`config.mk`:
```
export PLATFORM = asap7
export DESIGN_NAME = mux16_rr_arbiter
export DESIGN_NICKNAME = d
export VERILOG_FILES = /design/src/rtl/mux16_rr_arbiter.sv
export SDC_FILE = /design/constraint.sdc
export NUM_CORES = 1
export LEC_CHECK = 0
export ABC_AREA = 1
export BUFFER_PORTS_ARGS = -buffer_cell BUFx2_ASAP7_75t_R
export CORE_ASPECT_RATIO = 0.75
export CORE_MARGIN = 1.5
export CORE_UTILIZATION = 42
export CORNER = TC
export DETAILED_ROUTE_END_ITERATION = 8
export REMOVE_ABC_BUFFERS = 1
export SKIP_CTS_REPAIR_TIMING = 1
export SYNTH_ARGS = -nofsm -noshare
export SYNTH_HDL_FRONTEND = slang
export SYNTH_SLANG_ARGS = --single-unit
```
`constraint.sdc`:
```
# times in ps, capacitances in fF
create_clock -name clk -period 945 [get_ports clk]
set_input_delay 94.5 -clock clk [delete_from_list [all_inputs] [get_ports clk]]
set_output_delay 94.5 -clock clk [all_outputs]
set_load 2 [all_outputs]
```
`src/rtl/mux16_rr_arbiter.sv`:
```
// mux16_rr_arbiter: round-robin owner of a shared 16:1 bit mux with a per-grant burst limit
module mux16_rr_arbiter #(
    parameter int MAX_BURST = 4
) (
    input  logic        clk,
    input  logic        rst_n,
    input  logic [15:0] req,
    output logic [15:0] gnt,
    output logic [3:0]  sel,
    output logic        busy,
    output logic [3:0]  burst_cnt
);
    typedef enum logic {IDLE, OWNED} state_t;
    state_t      state_q, state_d;
    logic [15:0] gnt_q, gnt_d;
    logic [3:0]  sel_q, sel_d;
    logic        busy_q, busy_d;
    logic [3:0]  burst_q, burst_d;
    logic [3:0]  last_q, last_d;
    logic [3:0]  start, idx, pick;
    logic [15:0] cand;
    logic        found, keep;

    // find the first candidate after the current owner (or after last grant when idle), never the owner itself
    always_comb begin
        start = (state_q == IDLE) ? last_q + 4'd1 : sel_q + 4'd1;
        cand  = (state_q == IDLE) ? req : req & ~(16'd1 << sel_q);
        found = 1'b0;
        pick  = 4'd0;
        idx   = 4'd0;
        for (int i = 15; i >= 0; i--) begin
            idx = start + 4'(i);
            if (cand[idx]) begin
                found = 1'b1;
                pick  = idx;
            end
        end
    end

    // next owner: keep while under the burst limit, else hand over, else regrant alone or go idle
    always_comb begin
        keep    = state_q == OWNED && req[sel_q];
        state_d = state_q;
        gnt_d   = gnt_q;
        sel_d   = sel_q;
        last_d  = last_q;
        burst_d = burst_q;
        if (keep && burst_q != 4'(MAX_BURST - 1)) begin
            burst_d = burst_q + 4'd1;
        end else if (found) begin
            state_d = OWNED;
            gnt_d   = 16'd1 << pick;
            sel_d   = pick;
            last_d  = pick;
            burst_d = 4'd0;
        end else if (keep) begin
            burst_d = 4'd0;
        end else begin
            state_d = IDLE;
            gnt_d   = 16'd0;
            burst_d = 4'd0;
        end
        busy_d = |gnt_d;
    end

    // register all outputs; reset points the search at index 0
    always_ff @(posedge clk) begin
        if (!rst_n) begin
            state_q <= IDLE;
            gnt_q   <= 16'd0;
            sel_q   <= 4'd0;
            busy_q  <= 1'b0;
            burst_q <= 4'd0;
            last_q  <= 4'd15;
        end else begin
            state_q <= state_d;
            gnt_q   <= gnt_d;
            sel_q   <= sel_d;
            busy_q  <= busy_d;
            burst_q <= burst_d;
            last_q  <= last_d;
        end
    end

    assign gnt       = gnt_q;
    assign sel       = sel_q;
    assign busy      = busy_q;
    assign burst_cnt = burst_q;
endmodule

```
==> flow_summary.toml, run 1 <==
[outcome]
status = "finished clean"

[floorplan]
die_w_um = 18.6
start_util_pct = 43.4
pin_count = 43
rows = 42
coreArea_um2 = 176
die_y_um = 14.7
dieArea_um2 = 273

[sta]
slew_violations = 0
max_freq_ghz = 1.28
slew_headroom_pct = 53.9
worstMarginPinSlew_ps = 147
fin_crit_sh_pct = 82.9
holdWs_ps = 69.8
finClkSkew_ps = 3.43
setup_viol = 0
period_needed_ps = 783
grt_setup_unrepaired = "false"
final.setup.tns_ps = 0
hold_violations = 0
setup_slack_ps = 162

[yosys]
netlist_instances = 722
async_reset_ff_share_pct = 0
syn_area_um2 = 76.6
synth.distinct_cells = 36
yosysWarningCount = 1
synth_ff_type = "DFFHQNx1"
yosysSeqAreaShare_pct = 11.4
synth.avg_cell_area_um2 = 0.106
ys_ff_latch = 30

[global_routing]
grtUsagem4_pct = 2.00
grt_max_degree = 31
busiest_layer = "M2"
grtUsagem2_pct = 19.9
grt_pass1_vias = 5659
gr-total-overflow = 0
grtUsagem3_pct = 15.1
grt_usage_pct = 7.90
grt_pass1_wl_um = 2800

[routing]
drt_pass1_iterations = 4
drcViolationCount = 0
detail_route.iter0.violations = 59
num_vias = 6049
routed-wl-m3_um = 802
vias_per_cell = 7.26
drt_wl_total_um = 1750
routedWlPerCell_um = 2.10
ant_nets = 0
m4_length_um = 156
wl_m2_um = 765

[flow_run]
maxCapViolCount = 0

[clock_tree]
cts.sinks = 30
cts_tree = "done"
path_clk_slew_ps = 19
clock_tree.root_cell = "BUFx4"
insertion_delay_ps = 55
ctsLongestPathBuffers = 2
cts_buffers = 5
htreeDepth = 2

[critical_path]
cp-end-kind = "flop"
timing.setup.critical_path_class = "reg -> reg"
arrival_ps = 825
cp.required_ps = 987
critPathLaunchType = "flop"
critPathMaxFanout = 20
cpMostUsedCell = "AOI21x1"
critPathSlowestCell = "DFFHQNx1"
critPathMaxStageDelay_ps = 108

[cells_and_area]
diodes = 0
layout_commonest_cell = "INVx1"
syn_to_final_growth_pct = 4.04
fin_nets = 767
fillers = 964
drive_gt1_share_pct = 20.8
layout_common_cells = "116 x INVx1, 97 x AOI21x1, 97 x OAI21x1, 89 x NAND2x1, 71 x NOR2x1"

[place]
io_buffers = 42
dp_hpwl_um = 1500
gp_congestion = 0.580
dp_slack_ps = 164

[min_path]
hp-class = "reg -> reg"
## path summary, 6_finish.rpt
path / from / to / slack [ps] / depth (start not counted)
max reg2reg: state_q$_SDFFE_PN0P_ / busy$_SDFF_PN0_ / 162 / 25
min: last_q[3]$_SDFFE_PN1P_ / last_q[3]$_SDFFE_PN1P_ / 70 / 2
max: state_q$_SDFFE_PN0P_ / busy$_SDFF_PN0_ / 162 / 25
min reg2reg: last_q[3]$_SDFFE_PN1P_ / last_q[3]$_SDFFE_PN1P_ / 70 / 2
## cells by family after synthesis
| group | count (synthesis) | share of synthesized area (%) |
|---|---|---|
| XOR/XNOR | 11 | 2.30 |
| flip-flops | 30 | 11.4 |
| AND/OR/NAND/NOR | 264 | 34.5 |
| buffers and inverters | 153 | 12.6 |
| AO/OA/AOI/OAI | 264 | 39.1 |
## synth_stat cells (3+ instances only)
cell / count / area [um^2]
NOR3x1: 7 / 1.12
AND2x2: 36 / 3.15
BUFx2: 7 / 0.510
AND3x1: 11 / 0.962
NAND2x2: 13 / 1.90
OA21x2: 15 / 1.53
NOR2x1: 71 / 6.21
AOI21x1: 97 / 11.3
DFFHQNx1: 30 / 8.75
AOI211x1: 5 / 0.875
INVx1: 116 / 5.07
NAND2x1: 89 / 7.79
AO22x1: 4 / 0.525
BUFx3: 6 / 0.525
NAND3x1: 17 / 2.73
AO221x1: 5 / 0.729
INVx2: 6 / 0.350
BUFx6f: 4 / 0.583
AO21x1: 38 / 3.32
OR3x1: 3 / 0.262
NOR2x2: 12 / 1.75
OAI21x1: 97 / 11.3
XOR2x2: 9 / 1.44
BUFx12f: 7 / 1.84
## critical path, delay by kind of cell (launching register included)
family,cells,cell delay [ps]
AND/OR/NAND/NOR,10,226
XOR/XNOR,1,91
AO/OA/AOI/OAI,12,269
flip-flops,1,108
buffers and inverters,2,60
## flip-flops by register name, summed over array words and instances (netlist names)
register   flops
last_q         4
state_q        1
busy           1
sel            4
gnt           16
burst_cnt      4
## layout make-up
type	instances	area, um^2	area share, %
Tap cell	84	2.45	3.08
Timing Repair Buffer	46	3.41	4.28
Sequential cell	30	8.75	11.0
Multi-Input combinational cell	539	58.1	73.0
Clock buffer	7	0.919	1.15
Inverter	127	5.99	7.52
## metal layers
metal	vias up	part of all wire, %
M7	-	0
M6	0	0
M5	0	1.5
M4	29	8.9
M3	305	46
M2	3320	44
M1	2395	-
## metrics by stage
| step | utilization [%] | instances | cell area (um^2) |
|---|---|---|---|
| after detailed placement | 44.6 | 826 | 78.7 |
| after CTS | 45.2 | 833 | 79.7 |
| final | 45.2 | 833 | 79.7 |
| after global routing | 45.2 | 833 | 79.7 |
| after floorplan | - | 696 | 72.9 |
| after global placement | 44.6 | 826 | 78.7 |
Power of run 1 is not shown: default switching activity piles up to over one toggle a cycle in this logic, so the estimate is an artifact.
==> run 2: changes to the inputs <==
Clock period 945 ps to 690 ps, I/O delays scaled along.
==> flow_summary.toml, run 2 (synthesized netlist as in run 1, its figures left out) <==
[outcome]
status = "finished clean"

[routing]
vias_per_cell = 7.07
num_vias = 6031
drcViolationCount = 0
detail_route.iter0.violations = 76
drt_wl_total_um = 1750
routedWlPerCell_um = 2.05
drt_pass1_iterations = 4
ant_nets = 0

[sta]
finClkSkew_ps = 4.32
period_needed_ps = 668
fin_crit_sh_pct = 96.9
holdWs_ps = 65.9
grt_setup_unrepaired = "false"
slew_violations = 0
max_freq_ghz = 1.50
worstMarginPinSlew_ps = 102
hold_violations = 0
setup_viol = 0
slew_headroom_pct = 68.2

[cells_and_area]
regArea_um2 = 8.76
layout_commonest_cell = "INVx1"
largest_reg_flops = 16
layout_common_cells = "116 x INVx1, 97 x AOI21x1, 97 x OAI21x1, 88 x NAND2x1, 71 x NOR2x1"
multi_input_area_um2 = 58.2
syn_to_final_growth_pct = 6.70
fin_nets = 786
fillers = 957
diodes = 0
final_util_pct = 46.3
drive_gt1_share_pct = 23.1
instances_no_fill = 853

[critical_path]
timing.rr.end = "busy$_SDFF_PN0_"
cp.required_ps = 739
critPathLaunchType = "flop"
critPathMaxStageDelay_ps = 55
ff2ff_setup_slack_ps = 22
worst_r2r_path_depth = 24
cp_cell_sequence = "BUFx3 -> NAND2x2 -> OAI21x1 -> BUFx6f -> NAND2x1 -> AOI21x1 -> INVx1 -> AO21x1 -> AND2x2 -> NOR2x1 -> NOR2x2 -> INVx1 -> NOR2x1 -> AND3x1 -> AND5x1 -> NAND2x1 -> NAND2x2 -> INVx2 -> NAND2x1 -> OAI21x1 -> NOR2x1 -> NAND2x1 -> NOR2x1 -> AOI21x1"
critPathSlowestCell = "DFFHQNx1"
r2r_start = "state_q$_SDFFE_PN0P_"
timing.setup.critical_path_class = "reg -> reg"
arrival_ps = 718
cp-end-kind = "flop"
critPathMaxFanout = 28

[place]
dpl.cell_count = 838
dp_hpwl_um = 1530
gp_congestion = 0.586
io_buffers = 42

[clock_tree]
ctsLongestPathBuffers = 2
clock_tree.root_cell = "BUFx4"
cts.sinks = 30
path_clk_slew_ps = 20
cts_tree = "done"
htreeDepth = 2
cts_buffers = 5
insertion_delay_ps = 55

[min_path]
hp-class = "in -> reg"
hold_depth = 2
min-delay-start = "rst_n"
hold_end = "state_q$_SDFFE_PN0P_"

[floorplan]
rows = 42
pin_count = 43
dieArea_um2 = 273
coreArea_um2 = 176
die_y_um = 14.7
start_util_pct = 43.4
die_w_um = 18.6

[global_routing]
grt_pass1_vias = 5546
grt_pass1_wl_um = 2790
grt_max_degree = 29
gr-total-overflow = 0
grt_usage_pct = 7.83

[flow_run]
maxCapViolCount = 0
## run 2: how the worst max path moves through the flow
stage / from / endpoint / slack, ps / cells past startpoint
finish: state_q$_SDFFE_PN0P_ / busy$_SDFF_PN0_ / 22 / 24
global route: state_q$_SDFFE_PN0P_ / busy$_SDFF_PN0_ / 1 / 24
CTS: state_q$_SDFFE_PN0P_ / busy$_SDFF_PN0_ / 22 / 27
detailed placement: state_q$_SDFFE_PN0P_ / busy$_SDFF_PN0_ / 22 / 27
global placement: state_q$_SDFFE_PN0P_ / busy$_SDFF_PN0_ / 25 / 27
floorplan: state_q$_SDFFE_PN0P_ / busy$_SDFF_PN0_ / -101 / 23
## run 2: area by class of cell
cell class,count,area share (%)
tap,84,3.00
sequential,30,10.7
multi-input combinational,539,71.3
timing repair buffer,65,6.57
clock buffer,8,1.11
inverter,127,7.34
## run 2: per-stage QoR
| stage | setup TNS [ps] | setup WS, ps | area, um^2 |
|---|---|---|---|
| finish | 0 | 21.7 | 81.7 |
| global route | 0 | 1.21 | 81.7 |
| CTS | 0 | 21.7 | 80.9 |
| detailed placement | 0 | 22.0 | 80.0 |
| global placement | 0 | 25.4 | 80.0 |
| floorplan | -1058 | -101 | 72.9 |
## run 2: routing by layer
layer  wire length [um]  GRT usage (%)
M2                  772           19.9
M6                    0              0
M5                   24           1.02
M4                  157           2.15
M3                  794           14.8
M7                    0              0
## run 2: worst max-delay path, delay by kind of cell (launching register included)
| kind | cells | cell delay, ps |
|---|---|---|
| buffers and inverters | 5 | 138 |
| AND/OR/NAND/NOR | 14 | 350 |
| flip-flops | 1 | 55 |
| AO/OA/AOI/OAI | 5 | 99 |
Power of run 2 is left out for the same reason.
==> run 3: changes to the inputs <==
Settings changed: PLACE_DENSITY set to 0.63.
==> flow_summary.toml, run 3 (synthesized netlist as in run 1, its figures left out) <==
[critical_path]
cp-endpoint = "busy$_SDFF_PN0_"
startpoint = "state_q$_SDFFE_PN0P_"
cp-end-kind = "flop"
arrival_ps = 706
timing.setup.critical_path_class = "reg -> reg"
r2r_start = "state_q$_SDFFE_PN0P_"
critPathLaunchType = "flop"
critPathMaxFanout = 19
cp.required_ps = 731
timing.rr.end = "busy$_SDFF_PN0_"
ff2ff_setup_slack_ps = 25
worst_r2r_path_depth = 27

[floorplan]
coreArea_um2 = 176
pin_count = 43
dieArea_um2 = 273
rows = 42
start_util_pct = 43.4
die_w_um = 18.6
die_y_um = 14.7

[place]
dp_hpwl_um = 1510
io_buffers = 42
gp_congestion = 0.575
dp_slack_ps = 24.4
dpl.cell_count = 839

[routing]
drcViolationCount = 0
drt_pass1_iterations = 3
drt_wl_total_um = 1750
ant_nets = 0
routedWlPerCell_um = 2.06
vias_per_cell = 7.09
detail_route.iter0.violations = 104
num_vias = 6035

[sta]
period_needed_ps = 665
setup_viol = 0
fin_crit_sh_pct = 96.4
worstMarginPinSlew_ps = 95.5
setup_slack_ps = 24.7
finClkSkew_ps = 3.62
max_freq_ghz = 1.50
slew_headroom_pct = 70.2
slew_violations = 0
hold_violations = 0
final.setup.tns_ps = 0

[clock_tree]
htreeDepth = 2
path_clk_slew_ps = 21
cts_tree = "done"
clock_tree.root_cell = "BUFx4"
ctsLongestPathBuffers = 2
cts_buffers = 5
insertion_delay_ps = 55
cts.sinks = 30

[global_routing]
gr-total-overflow = 0
grt_usage_pct = 7.74
grt_pass1_vias = 5552
grt_max_degree = 28
grt_pass1_wl_um = 2760

[outcome]
status = "finished clean"

[cells_and_area]
layout_commonest_cell = "INVx1"
final_util_pct = 46.3
drive_gt1_share_pct = 22.9
fin_nets = 784
syn_to_final_growth_pct = 6.57
regArea_um2 = 8.75
largest_reg_flops = 16
layout_common_cells = "116 x INVx1, 97 x AOI21x1, 97 x OAI21x1, 87 x NAND2x1, 71 x NOR2x1"
diodes = 0
multi_input_area_um2 = 58.2
instances_no_fill = 851
fillers = 945

[flow_run]
maxCapViolCount = 0

[min_path]
hp-class = "in -> reg"
## run 3: layer usage
layer,GRT usage [%],vias to the layer above,wire length (um)
M7,0,-,0
M6,0,0,0
M5,0.885,0,20
M4,1.54,23,137
M3,15.0,308,811
M2,19.8,3274,780
M1,-,2430,-
## run 3: how the worst min path moves through the flow
stage,start,endpoint,slack [ps],cells after the start
floorplan,burst_cnt[0]$_SDFF_PN0_,burst_cnt[0]$_SDFF_PN0_,66,1
global placement,last_q[3]$_SDFFE_PN1P_,last_q[3]$_SDFFE_PN1P_,69,2
detailed placement,burst_cnt[0]$_SDFF_PN0_,burst_cnt[0]$_SDFF_PN0_,69,1
CTS,rst_n,state_q$_SDFFE_PN0P_,64,2
global route,rst_n,state_q$_SDFFE_PN0P_,65,2
finish,rst_n,state_q$_SDFFE_PN0P_,64,2
## run 3: stage by stage
stage          cell area (um^2)  hold slack [ps]
3_3_place_gp               80.2             68.9
4_1_cts                    81.1             63.9
5_1_grt                    81.6             65.1
2_1_floorplan              72.9             66.4
6_report                   81.6             64.4
3_5_place_dp               80.2             69.5
## run 3: area by class of cell
type	instances	share of cell area (%)
repair buffers	63	6.43
inverters	127	7.34
flip-flops and latches	30	10.7
well taps	84	3.00
multi-input cells	539	71.4
clock buffers	8	1.11
## run 3: worst max-delay path, cell delays in order, from the launching register on
cell and delay, ps:
DFFHQNx1 69, BUFx3 34, NAND2x2 15, OAI21x1 17
BUFx6f 31, XOR2x2 60, INVx3 23, AOI21x1 25
INVx1 17, AO21x1 32, AND2x2 31, INVx1 21
NOR2x1 18, NOR2x1 12, INVx1 11, AOI21x1 22
AOI21x1 18, INVx1 14, OAI21x1 11, NAND2x1 13
AOI21x1 20, AOI21x1 24, NAND2x1 18, OAI21x1 19
NOR2x1 19, NAND2x1 17, NOR2x1 14, AOI21x1 12
Power of run 3 is left out for the same reason.
